==> src/rtl/cacheline_adaptor_if.sv <==
// Cache-side line port and memory-side 64-bit burst port of the cacheline adaptor.
// Read latency depends on memory; requests are held until resp_o and memory beats until they are accepted.
interface cacheline_adaptor_if;
    logic [255:0] line_i;
    logic [255:0] line_o;
    logic [31:0]  address_i;
    logic         read_i;
    logic         write_i;
    logic         resp_o;
    logic [63:0]  burst_i;
    logic [63:0]  burst_o;
    logic [31:0]  address_o;
    logic         read_o;
    logic         write_o;
    logic         resp_i;

    modport slave (
        input  line_i, address_i, read_i, write_i, burst_i, resp_i,
        output line_o, resp_o, burst_o, address_o, read_o, write_o
    );

    modport master (
        output line_i, address_i, read_i, write_i, burst_i, resp_i,
        input  line_o, resp_o, burst_o, address_o, read_o, write_o
    );
endinterface

==> src/rtl/cacheline_adaptor.sv <==
// 256-bit line <-> 4 x 64-bit burst adaptor; resp_o one cycle after the 4th accepted beat, beats stall on resp_i low.
// CACHELINE_ADAPTOR_WRITE_POSTING_EN acknowledges writes right after capture and finishes the burst in the background.
module cacheline_adaptor (
    input  logic              clk,
    input  logic              rst,
    cacheline_adaptor_if.slave bus
);

    typedef enum logic [1:0] {IDLE, RD_BURST, WR_BURST, DONE} state_t;

    state_t       r_state;
    state_t       w_state_nxt;
    logic [1:0]   r_cnt;
    logic [31:0]  r_addr;
    logic [255:0] r_rline;
    logic [255:0] r_wline;
    logic         w_capture;
    logic         w_beat;

    always_ff @(posedge clk or posedge rst) begin
        if (rst) begin
            r_state <= IDLE;
        end else begin
            r_state <= w_state_nxt;
        end
    end

    always_comb begin
        w_state_nxt = r_state;
        w_capture   = 1'b0;
        w_beat      = 1'b0;
        case (r_state)
            IDLE: begin
                if (bus.read_i || bus.write_i) begin
                    w_capture   = 1'b1;
                    w_state_nxt = bus.write_i ? WR_BURST : RD_BURST;
                end
            end
            RD_BURST, WR_BURST: begin
                if (bus.resp_i) begin
                    w_beat = 1'b1;
                    if (r_cnt == 2'd3) begin
                        w_state_nxt = DONE;
                    end
                end
            end
            DONE:    w_state_nxt = IDLE;
            default: w_state_nxt = IDLE;
        endcase
    end

    always_ff @(posedge clk or posedge rst) begin
        if (rst) begin
            r_cnt   <= 2'd0;
            r_addr  <= 32'd0;
            r_rline <= 256'd0;
            r_wline <= 256'd0;
        end else begin
            if (w_capture) begin
                r_addr <= bus.address_i & ~32'h1F;
                if (bus.write_i) begin
                    r_wline <= bus.line_i;
                end
            end
            // counter wraps to 0 on the 4th beat, ready for the next line
            if (w_beat) begin
                r_cnt <= r_cnt + 2'd1;
                if (r_state == RD_BURST) begin
                    r_rline[{r_cnt, 6'b0} +: 64] <= bus.burst_i;
                end
            end
        end
    end

`ifdef CACHELINE_ADAPTOR_WRITE_POSTING_EN
    logic r_wr_op;
    logic r_post_resp;

    always_ff @(posedge clk or posedge rst) begin
        if (rst) begin
            r_wr_op     <= 1'b0;
            r_post_resp <= 1'b0;
        end else begin
            r_post_resp <= w_capture & bus.write_i;
            if (w_capture) begin
                r_wr_op <= bus.write_i;
            end
        end
    end

    // writes were already acknowledged, so DONE stays silent for them
    assign bus.resp_o = ((r_state == DONE) && !r_wr_op) || r_post_resp;
`else
    assign bus.resp_o = (r_state == DONE);
`endif

    assign bus.read_o    = (r_state == RD_BURST);
    assign bus.write_o   = (r_state == WR_BURST);
    assign bus.burst_o   = r_wline[{r_cnt, 6'b0} +: 64];
    assign bus.address_o = r_addr;
    assign bus.line_o    = r_rline;

endmodule

==> src/flat_wrapper.sv <==
// flat-port wrapper written by rule: the top's interface ports become plain ports
module cacheline_adaptor_flat 
  (clk, rst, bus_line_i, bus_address_i, bus_read_i, bus_write_i, bus_burst_i, bus_resp_i, bus_line_o, bus_resp_o, bus_burst_o, bus_address_o, bus_read_o, bus_write_o);
  cacheline_adaptor_if bus_i ();
  input  logic clk;
  input  logic rst;
  input wire logic [$bits(bus_i.line_i)-1:0] bus_line_i;
  input wire logic [$bits(bus_i.address_i)-1:0] bus_address_i;
  input wire logic [$bits(bus_i.read_i)-1:0] bus_read_i;
  input wire logic [$bits(bus_i.write_i)-1:0] bus_write_i;
  input wire logic [$bits(bus_i.burst_i)-1:0] bus_burst_i;
  input wire logic [$bits(bus_i.resp_i)-1:0] bus_resp_i;
  output wire logic [$bits(bus_i.line_o)-1:0] bus_line_o;
  output wire logic [$bits(bus_i.resp_o)-1:0] bus_resp_o;
  output wire logic [$bits(bus_i.burst_o)-1:0] bus_burst_o;
  output wire logic [$bits(bus_i.address_o)-1:0] bus_address_o;
  output wire logic [$bits(bus_i.read_o)-1:0] bus_read_o;
  output wire logic [$bits(bus_i.write_o)-1:0] bus_write_o;
  assign bus_i.line_i = bus_line_i;
  assign bus_i.address_i = bus_address_i;
  assign bus_i.read_i = bus_read_i;
  assign bus_i.write_i = bus_write_i;
  assign bus_i.burst_i = bus_burst_i;
  assign bus_i.resp_i = bus_resp_i;
  assign bus_line_o = bus_i.line_o;
  assign bus_resp_o = bus_i.resp_o;
  assign bus_burst_o = bus_i.burst_o;
  assign bus_address_o = bus_i.address_o;
  assign bus_read_o = bus_i.read_o;
  assign bus_write_o = bus_i.write_o;
  cacheline_adaptor u_core (.clk(clk), .rst(rst), .bus(bus_i));
endmodule
==> config.mk <==
export PLATFORM = asap7
export DESIGN_NAME = cacheline_adaptor_flat
export DESIGN_NICKNAME = d
export VERILOG_FILES = /design/src/rtl/cacheline_adaptor_if.sv /design/src/rtl/cacheline_adaptor.sv /design/src/flat_wrapper.sv
export SDC_FILE = /design/constraint.sdc
export NUM_CORES = 1
export LEC_CHECK = 0
export BUFFER_PORTS_ARGS = -buffer_cell BUFx3_ASAP7_75t_R
export CAP_MARGIN = 0
export CELL_PAD_IN_SITES_DETAIL_PLACEMENT = 2
export CELL_PAD_IN_SITES_GLOBAL_PLACEMENT = 2
export CORE_MARGIN = 1
export CORE_UTILIZATION = 39
export CORNER = WC
export DETAILED_ROUTE_END_ITERATION = 7
export HOLD_SLACK_MARGIN = 15.0
export PLACE_DENSITY = 0.95
export SLEW_MARGIN = 20
export SYNTH_ARGS = -nofsm -noshare
export SYNTH_HDL_FRONTEND = slang
export SYNTH_SLANG_ARGS = --single-unit
==> constraint.sdc <==
# times in ps, capacitances in fF
create_clock -name clk -period 8710 [get_ports clk]
set_input_delay 2613 -clock clk [delete_from_list [all_inputs] [get_ports clk]]
set_output_delay 2613 -clock clk [all_outputs]
set_load 2 [all_outputs]
* Word-level counts from Yosys, hierarchy flattened *
Index checks and enable logic that the tools add are counted.

storage, ports and cells
  flip-flop bits (word level) = 543
  input port bits = 357
  word-level logic and storage cells = 33

cells by class
  equal/unequal tests = 7
  muxes and demuxes = 10
  reduce and logical (&&, ||, !) cells = 6
  shifts and indexed selects = 3
  add/sub/neg operators = 2

operators with widths
  kind                                                      number
  bitwise mux 256 bit                                       1
  variable shift 64 x 10 -> 256 bit (first input constant)  1
  indexed part select 256 x 9 -> 64 bit                     1
  indexed part select 64 x 10 -> 256 bit                    1
  negator 8 -> 10 bit                                       1
  two-way mux 2 bit                                         4
  == test 2 bit (second input constant)                     3
  one-hot mux 2 bit (3 select lines)                        1
  two-way mux 1 bit                                         4
  inequality test 2 x 1 -> 1 bit (second input constant)    2
  AND reduction 2 bit                                       2
  AND reduction 3 bit                                       1
  adder 2 x 1 -> 2 bit (second input constant)              1
  == test 2 x 1 -> 1 bit (second input constant)            1
  logical NOT 2 bit                                         1
  inequality test 2 bit (second input constant)             1
  OR reduction 2 bit                                        1
  logical OR 1 bit                                          1

* Logic depth before layout (Yosys ltp) *
Gate-level depths: netlist (run 1).

  word-level depth = 4
  depth in mapped cells = 7

* Least setup slack after synthesis (run 1) *
OpenSTA, ideal clock, no wires.

  kind = reg2out
  start = reg u_core.r_cnt[0]
  end = out bus_burst_o[10]
  buffers on the path = 3
  stages on the path, launching flop included = 7
  setup slack = 5763.3 ps
  arrival = 333.7 ps
  cells stage by stage = DFFASRHQNx1 > BUFx3 > INVx1 > BUFx2 > BUFx2 > OAI21x1 > AO21x1

on the way
  cells in the longest elaborated chain, start to end = 1

RTL lines
  element                                line                     source
  start: declaration                     cacheline_adaptor.sv:13  logic [1:0] r_cnt;
  start signal: assignment               cacheline_adaptor.sv:67  r_cnt <= r_cnt + 2'd1;
  indexed part select 256 x 9 -> 64 bit  cacheline_adaptor.sv:99  assign bus.burst_o = r_wline[{r_cnt, 6'b0} +: 64];
  end: declaration                       flat_wrapper.sv:15       output wire logic [$bits(bus_i.burst_o)-1:0] bus_burst_o;

Every way passes these cells.

* Worst setup path after layout (run 1) *
  start = reg u_core.r_cnt[0]
  end = out bus_burst_o[38]

Same word-level chain as after synthesis.

==> results of run 1 <==
[worst paths after layout]
path / start / end / slack [ps] / cells after the start
worst max-delay path: u_core.r_cnt[0] / bus_burst_o[38] / 5348 / 8
worst min-delay path: u_core.r_wline[72] / u_core.r_wline[72] / 102 / 2
worst max register to register: u_core.r_state[1] / u_core.r_wline[43] / 7878 / 5
worst min register to register: u_core.r_wline[72] / u_core.r_wline[72] / 102 / 2
max in group asynchronous: rst / u_core.bus.line_o[45] / 5695 / 5
min in group asynchronous: rst / u_core.r_wline[211] / 2516 / 2
[flip-flops by register name, summed over array words and instances, names as in the netlist]
register and flops:
u_core.bus.address_o 27, u_core.bus.line_o 256, u_core.r_cnt 2, u_core.r_state 2, u_core.r_wline 256
[synthesized netlist by cell type]
library cell  instances
DFFASRHQNx1         543
OA21x2              412
NAND2x1             411
INVx1               353
AO21x1              258
NOR2x1              130
BUFx2               109
OAI21x1              65
OA211x2              64
OR2x2                64
BUFx3                37
BUFx6f               22
BUFx4f                7
AND2x2                2
AND3x1                2
AND5x2                2
INVx2                 2
OR5x1                 2
AND2x4                1
AO22x1                1
AOI21x1               1
NAND2x2               1
TIEHIx1               1
TIELOx1               1
XNOR2x2               1
XOR2x2                1
[report_power, final]
group	switching, mW	internal (mW)
registers	0.0210	0.103
logic	0.0764	0.0889
clock network	0.0214	0.0262
total	0.119	0.218
[layer usage]
layer  vias up  share of wire
M4         457           0.14
M5           4          0.054
M1        9619              -
M3        2034           0.49
M2       15800           0.32
M6           0        0.00017
M7           -              0
[stage by stage]
stage	area (sq um)	hold slack [ps]
2_1_floorplan	395	99.3
4_1_cts	468	103
5_1_grt	473	105
3_3_place_gp	453	101
3_5_place_dp	453	103
6_report	473	102
[cell families (layout without fill, tap and decap cells)]
| logic type | after synthesis | count (layout) | synth area share |
|---|---|---|---|
| compound gates | 801 | 801 | 0.215 |
| simple gates | 615 | 615 | 0.146 |
| flops | 543 | 543 | 0.554 |
| buf+inv | 530 | 1168 | 0.0829 |
| other cells | 2 | 548 | 0.000236 |
| xor+xnor | 2 | 2 | 0.000864 |
[worst reg2reg max path, delay by kind of cell (launching register included)]
| kind | cells | stage delay (ps) |
|---|---|---|
| flops | 1 | 144 |
| simple gates | 2 | 236 |
| compound gates | 1 | 96 |
| buf+inv | 2 | 318 |
[layout make-up]
class | instances | area share
clock inverter | 7 | 0.00194
timing repair buffer | 751 | 0.148
tap | 283 | 0.0175
sequential | 543 | 0.435
inverter | 355 | 0.0331
multi-input combinational | 1418 | 0.285
tie | 548 | 0.0507
clock buffer | 55 | 0.0293
==> reports/results.txt, run 1 <==
Synth top area share: 0.554
Worst-path clk slew: 26 ps
Initial Util: 0.395
CTS H-Tree Depth: 2
M4 wire length: 1660 um
Critical Path Most Common Cell: BUFx16f
Non-filler cells, final: 3,960
CP Data Arrival Time: 749 ps
GP Congestion: 0.572
Max Fclk: 297 MHz
Final Max Tran Viols: 0
# rows: 113
Cts hold-fix bufs: 0
Postcts setup bufs: 0
Via/cell ratio: 7.05
Die W: 32.9 um
Die height: 32.9 um
Area Growth Syn to Fin: 27.4%
# DRC: 0
Clock Path Buffers: 3
Total routed wirelength: 12,100 um
Grt peak-use layer: M2
Placement Setup Slack: 5472 ps
Critical path cell sequence: BUFx5, BUFx16f, BUFx16f, BUFx2, NAND2x1, OA211x2, AO21x1, BUFx3
Layout net count: 4,008
Netlist Area Pre-Place: 371 sq um
CTS buffer count: 34
CTS tree: done
Setup_tns: 0 ps
Core area: 939 sq um
Root buffer cell: BUFx8
Startpoint types: register
Reg area: 206 sq um
Clock period minus worst slack: 3362 ps
IO Pins: 712
Syn Area/Cell: 0.149 sq um
Kind of critical path: register to primary output
Static leakage: 4530 nW
Final setup viols: 0
Synthesized netlist cell count: 2,493
Clk sink count: 543
Gr usage total: 0.128
Largest net degree at the start of global routing: 102
Avg WL per Cell: 3.04 um
Clock Latency Late Sink: 132 ps
Hpwl dp: 8470 um
Worst rel slew slack: 0.180
DR WL M3: 5850 um
Leading area contributor after synthesis: DFFASRHQNx1
CTS resizes: 0
Synth Register Bits: 543
Crit-path slowest cell: BUFx2
Port Buf Inserts: 701
Cell Count Post-Placement: 3,882
Largest delay contributor family on the critical path: buffers and inverters
Vias in the first global route: 26.7k
Final hold vios: 0
Largest cells by area after synthesis: DFFASRHQNx1 55%, OA21x2 11%, NAND2x1 9.7%
GRT M2 Usage: 0.263
Critical Path RT: 6097 ps
Slew @ Worst Pin: 263 ps
Area of the multi-input gates: 135 sq um
Vias: 27.9k
Slowest cell delay on critical path: 119 ps
Worst-path maximum fanout: 38
Synth unique cells: 26
Final ANT Viol Nets: 0
Register area share after synthesis: 0.554
Fill count: 5,890
Buffers & Inverters on Critical Path: 5
Setup crit end kind: primary output
First-pass GRT wire length: 17,100 um
ANT cells: 0
Peak supply drop: 0.000215 V
Yosys warnings: 1
Final WS setup: 5348 ps
Most frequent cells in the layout: 708 x BUFx3, 543 x DFFASRHQNx1, 543 x TIEHIx1, 412 x OA21x2, 411 x NAND2x1
Die area: 1080 sq um
Clk_skew: 13.0 ps
Outcome: complete, no violations
DRT iter0 DRCs: 621
M4 Use GR: 0.0676
RSZ-0062 raised after global routing: no
Drt pass-1 iters: 7
Share of layout cells above drive strength 1: 0.371
Routed M2 length: 3890 um
Final period utilization: 0.386
M3 usage: 0.259
Min-Delay Path Class: register to register
Final Util: 0.504
Power Dens Cells: 721 nW/um^2
GRT overflow: 0
Commonest non-fill, non-tap cell in the layout: BUFx3
Maximum Capacitance Violations: 0
Total power: 341 uW
Power figures use the tool's default switching activity.
==> run 2: changes to the inputs <==
CORE_UTILIZATION = 36   (was 39)
PLACE_DENSITY = 0.9   (was 0.95)
clock period = 3480 ps   (was 8710 ps; I/O delays follow)
==> run 2 against run 1 <==
  * Clock skew down 0.54 ps
  * Count of clock-buffer cells in the layout decreased by 4
  * Core utilization down 4.2 points
  * Final cell count up 0.18%
  * Clock power grew 140%
  * Flip-flop and latch count unchanged
  * Sequential share of layout area rose by 0.083 points
  * Global-route usage decreased by 1.6 points
  * Cell area decreased by 0.19%
  * Register-to-register slack lost 5200 ps
==> reports/results.txt, run 2 (synthesis results as in run 1) <==
Outcome: complete, no violations
IO Pins: 712 (unchanged)
Vias: 27.2k (-2.4%)
Gr usage total: 0.112 (-0.0161)
Die area: 1160 sq um (+7.8%)
# DRC: 0 (unchanged)
Cell Count Post-Placement: 3,892 (+0.26%)
CTS H-Tree Depth: 2 (unchanged)
Reg area: 206 sq um (unchanged)
GP Congestion: 0.559 (-2.2%)
Die height: 34.1 um (+3.8%)
Clock Path Buffers: 3 (unchanged)
Postcts setup bufs: 0 (unchanged)
Area of the multi-input gates: 135 sq um (unchanged)
Crit-path slowest cell: BUFx2
Static leakage: 4510 nW (-0.35%)
ANT cells: 0 (unchanged)
RSZ-0062 raised after global routing: no
Vias in the first global route: 25.8k (-3.2%)
Fill count: 6,359 (+8.0%)
Final ANT Viol Nets: 0 (unchanged)
CTS resizes: 0 (unchanged)
Drt pass-1 iters: 4 (-3)
Via/cell ratio: 6.87 (-2.5%)
Core area: 1020 sq um (+8.8%)
Port Buf Inserts: 701 (unchanged)
Worst r2r src: u_core.r_state[1]
Area Growth Syn to Fin: 27.1%
Non-filler cells, final: 3,967 (+0.18%)
Power Dens Cells: 1760 nW/um^2 (+140%)
Die W: 34.1 um (+3.8%)
M4 wire length: 1610 um (-2.6%)
Worst-path clk slew: 22 ps (-4 ps)
Max Fclk: 543 MHz
Avg WL per Cell: 2.81 um (-7.6%)
Critical Path RT: 2436 ps (-3661 ps)
Final Max Tran Viols: 0 (unchanged)
Clock share of power: 0.141 (about the same)
Clock period minus worst slack: 1841 ps
Setup crit end kind: primary output
Startpoint types: register
Commonest non-fill, non-tap cell in the layout: BUFx3
Final hold vios: 0 (unchanged)
CTS tree: done
Share of layout cells above drive strength 1: 0.370 (-0.00103)
# rows: 118 (+4.4%)
DR WL M3: 5070 um (-13%)
Final setup viols: 0 (unchanged)
Sw Share: 0.345 (-0.00277)
Hpwl dp: 8000 um (-5.6%)
Total routed wirelength: 11,200 um (-7.5%)
Slew @ Worst Pin: 252 ps (-11.0 ps)
Gate power share: 0.488 (-0.005)
Int Power: 541 uW (+150%)
Total power: 833 uW (+140%)
Routed M2 length: 3780 um (-2.9%)
Largest net degree at the start of global routing: 100 (-2.0%)
DRT iter0 DRCs: 582 (-6.3%)
CP Data Arrival Time: 797 ps (+48 ps)
Clock Latency Late Sink: 135 ps (+3 ps)
Seq pwr share: 0.372 (+0.005)
Setup_tns: 0 ps (unchanged)
Most frequent cells in the layout: 707 x BUFx3, 543 x DFFASRHQNx1, 543 x TIEHIx1, 412 x OA21x2, 411 x NAND2x1
Hold path startpoint: u_core.r_wline[76]
Layout net count: 4,003 (-0.12%)
Slowest cell delay on critical path: 149 ps (+30 ps)
Maximum Capacitance Violations: 0 (unchanged)
Worst-path maximum fanout: 65 (+71%)
Initial Util: 0.363 (-0.0321)
Final period utilization: 0.529
Worst rel slew slack: 0.214 (+0.0342)
GRT overflow: 0 (unchanged)
Psw: 288 uW (+140%)
Clk_skew: 12.5 ps (-0.537 ps)
Min-Delay Path Class: register to register
CTS buffer count: 34 (unchanged)
Cts hold-fix bufs: 0 (unchanged)
Kind of critical path: register to primary output
Root buffer cell: BUFx8
Critical path cell sequence: BUFx6f, BUFx16f, BUFx5, BUFx2, OR2x2, OAI21x1, AO21x1, BUFx3
CP Launch Point: u_core.r_cnt[0]
Clk sink count: 543 (unchanged)
First-pass GRT wire length: 16,100 um (-5.9%)
Peak supply drop: 0.000730 V (+240%)
[run 2: worst paths after layout]
kind	slack [ps]	to	depth (start not counted)
max	1639	bus_burst_o[49]	8
min	102	u_core.r_wline[76]	2
max reg2reg	2644	u_core.r_wline[89]	7
min reg2reg	102	u_core.r_wline[76]	2
max in group asynchronous	2052	u_core.r_wline[26]	6
min in group asynchronous	916	u_core.bus.address_o[27]	2
[run 2: power groups by stage]
stage	clock (mW)	combinational [mW]	sequential, mW
3_5_place_dp	0	0.404	0.311
2_1_floorplan	0	0.284	0.307
3_3_place_gp	0	0.398	0.309
6_report	0.117	0.406	0.309
4_1_cts	0.118	0.407	0.310
5_1_grt	0.123	0.427	0.314
[run 2: critical path: cells and delay by family, from the launching register on]
kind            cells  cell delay, ps
buf+inv             5             390
flops               1             107
simple gates        1              70
compound gates      2              60
[run 2: routing by layer]
layer  track usage  part of all wire  up-vias
M5          0.0400             0.062        8
M7               0                 0        -
M1               -                 -     9608
M4          0.0635              0.14      451
M2           0.238              0.34    15500
M3           0.214              0.45     1711
M6               0                 0        0
[run 2: layout make-up]
cell class,count,share of cell area
sequential,543,0.436
clock inverter,10,0.00185
tie,548,0.0508
timing repair buffer,746,0.146
inverter,355,0.0333
tap,296,0.0183
multi-input combinational,1418,0.285
clock buffer,51,0.0283
[run 2: per-stage QoR]
step                      worst slack (ps)  hold WS (ps)  instance area, sq um  utilization
after floorplan                       1113          99.3                   395            -
after global placement                1722           102                   454        0.444
after detailed placement              1733           102                   454        0.444
after CTS                             1577           103                   468        0.458
after global routing                  1597           104                   472        0.462
final                                 1639           102                   472        0.462
==> run 3: changes to the inputs <==
ABC_AREA = 1   (was default)
CORE_UTILIZATION = 38   (was 36)
clock period = 1710 ps   (was 3480 ps; I/O delays follow)
==> run 3 against run 2 <==
  * Sequential power is 93% higher
  * Largest power group unchanged
  * Combinational power is 110% higher
  * Worst hold slack worse by 18 ps
  * Clock skew is 0.73 ps lower
  * Flip-flop and latch count stayed put
  * Cell area is 5.2% higher
  * Global-route usage is 0.12 points higher
  * Area after synthesis is 8.0% higher
  * Count of clock-buffer cells in the layout is 6 higher
  * Power is 100% higher
  * Non-clock buffer count is 19 higher
  * Critical path depth is 2 lower
  * Largest cell class unchanged
==> reports/results.txt, run 3 <==
RSZ-0062 raised after global routing: no
Worst r2r src: u_core.r_cnt[1]
First-pass GRT wire length: 16,600 um (+3.2%)
Worst setup path end: bus_burst_o[62]
Port Buf Inserts: 701 (unchanged)
Hold path startpoint: u_core.r_wline[140]
Maximum Capacitance Violations: 0 (unchanged)
Register area share after synthesis: 0.513 (-0.0410)
Via/cell ratio: 7.13 (+3.8%)
GRT overflow: 0 (unchanged)
Commonest non-fill, non-tap cell in the layout: OAI21x1
Outcome: complete, no violations
Post-synth top cells: 771 x OAI21x1, 543 x DFFASRHQNx1, 349 x INVx1, 204 x NAND2x2, 128 x OAI22x1
Reg-to-Reg End: u_core.bus.line_o[150]
Final hold vios: 0 (unchanged)
Setup_tns: 0 ps (unchanged)
Worst-path maximum fanout: 42 (-35%)
Postcts setup bufs: 0 (unchanged)
CTS buffer count: 35 (+2.9%)
Vias in the first global route: 26.1k (+1.1%)
Largest cells by area after synthesis: DFFASRHQNx1 51%, OAI21x1 22%, NAND2x2 7.4%
Min-Delay Path Class: register to register
Worst rel slew slack: 0.185 (-0.0282)
CP Data Arrival Time: 716 ps (-82 ps)
Static leakage: 4780 nW (+6.0%)
Die area: 1190 sq um (+2.2%)
# rows: 120 (+1.7%)
Die W: 34.5 um (+1.1%)
Hpwl dp: 8210 um (+2.6%)
CTS tree: done
ANT cells: 0 (unchanged)
Die height: 34.5 um (+1.1%)
Vias: 27.6k (+1.4%)
Clk sink count: 543 (unchanged)
Synth unique cells: 27 (+3.8%)
Initial Util: 0.381 (+0.0180)
Final setup viols: 0 (unchanged)
Clock Path Buffers: 3 (unchanged)
Worst R2R Setup Slack: 969 ps (-1675 ps)
Main synth FF type: DFFASRHQNx1
Peak supply drop: 0.00153 V (+110%)
Core area: 1050 sq um (+2.9%)
CTS resizes: 0 (unchanged)
Yosys warnings: 1 (unchanged)
Slew @ Worst Pin: 261 ps (+9.04 ps)
Area Growth Syn to Fin: 23.8%
CTS H-Tree Depth: 2 (unchanged)
Clock Latency Late Sink: 134 ps (about the same)
Clk_skew: 11.7 ps (-0.729 ps)
Final Max Tran Viols: 0 (unchanged)
Cts hold-fix bufs: 0 (unchanged)
DR WL M3: 5280 um (+4.2%)
Syn Area/Cell: 0.168 sq um (+13%)
Critical Path RT: 1197 ps (-1239 ps)
Drt pass-1 iters: 4 (unchanged)
Most frequent cells in the layout: 771 x OAI21x1, 709 x BUFx3, 543 x DFFASRHQNx1, 543 x TIEHIx1, 348 x INVx1
CP Launch Point: u_core.r_cnt[0]
Layout net count: 3,907 (-2.4%)
Non-filler cells, final: 3,877 (-2.3%)
IO Pins: 712 (unchanged)
Power Dens Cells: 3380 nW/um^2 (+92%)
Synth Register Bits: 543 (unchanged)
DRT iter0 DRCs: 605 (+4.0%)
Final period utilization: 0.719
M4 wire length: 1740 um (+7.9%)
Kind of critical path: register to primary output
# DRC: 0 (unchanged)
Leading area contributor after synthesis: DFFASRHQNx1
Cell Count Post-Placement: 3,798 (-2.4%)
Final ANT Viol Nets: 0 (unchanged)
Netlist Area Pre-Place: 401 sq um (+8.0%)
Synthesized netlist cell count: 2,383 (-4.4%)
Total routed wirelength: 11,500 um (+2.7%)
Reg2Reg Depth: 6 (-1)
Largest net degree at the start of global routing: 86 (-14%)
Share of layout cells above drive strength 1: 0.311 (-0.0595)
Setup crit end kind: primary output
Total power: 1.68 mW (+100%)
Worst-path clk slew: 22 ps (about the same)
Startpoint types: register
Max Fclk: 814 MHz
Root buffer cell: BUFx8
Count leader, synth: OAI21x1
Clock period minus worst slack: 1229 ps
Routed M2 length: 3820 um (+1.2%)
Gr usage total: 0.113 (+0.00120)
Fraction of registers with async set/reset: 1.00 (unchanged)
Synth top area share: 0.513 (-0.0410)
Avg WL per Cell: 2.95 um (+5.1%)
GP Congestion: 0.565 (+1.1%)
run 3: logic make-up (layout without fill, tap and decap cells):
logic type,Yosys count,count (layout),synth area share
flip-flops,543,543,0.513
XOR/XNOR,3,3,0.00120
AND/OR/NAND/NOR,373,373,0.112
buffers and inverters,534,1181,0.0960
other,2,548,0.000218
AO/OA/AOI/OAI,928,928,0.277
run 3: critical path: stages (launching register included):
cell and delay (ps):
DFFASRHQNx1 144, NOR2x1 63, INVx6 53, BUFx5 114, OAI22x1 51, OR2x2 47
BUFx3 31
run 3: how the worst min path moves through the flow:
stage | endpoint | depth (start not counted) | slack, ps
finish | u_core.r_wline[140] | 1 | 84
floorplan | u_core.r_wline[128] | 1 | 82
CTS | u_core.r_wline[140] | 1 | 86
global route | u_core.r_wline[154] | 1 | 88
detailed placement | u_core.r_wline[154] | 1 | 85
global placement | u_core.r_wline[164] | 1 | 84
run 3: stage by stage:
stage               setup slack (ps)  cell area (sq um)  hold slack [ps]  utilization
floorplan                        323                425             82.3            -
global placement                 610                477             84.2        0.454
detailed placement               605                478             85.4        0.454
CTS                              454                492             85.7        0.468
global route                     428                497             87.8        0.472
finish                           481                497             84.3        0.472
run 3: area by class of cell:
class                   instances  area (sq um)
inverters                     353          15.7
fillers                      6252           555
clock buffers                  57          14.0
flip-flops and latches        543           206
well taps                     301          8.78
multi-input cells            1304           157
tie cells                     548          24.0
repair buffers                765          71.1
clock inverters                 6         0.554
run 3: per-layer routing:
| layer | global-route usage | up-vias | share of wire |
|---|---|---|---|
| M1 | - | 9481 | - |
| M2 | 0.237 | 15900 | 0.33 |
| M3 | 0.215 | 1794 | 0.46 |
| M4 | 0.0739 | 417 | 0.15 |
| M5 | 0.0346 | 8 | 0.052 |
| M6 | 0.000361 | 2 | 0.00096 |
| M7 | 0.0000467 | - | 0.000087 |
run 3: power breakdown:
group / switching (mW) / internal [mW] / leakage (nW) / total (mW)
Clock: 0.108 / 0.134 / 305 / 0.242
Combinational: 0.489 / 0.348 / 3230 / 0.841
Sequential: 0.0967 / 0.499 / 1240 / 0.597
Total: 0.694 / 0.981 / 4780 / 1.68
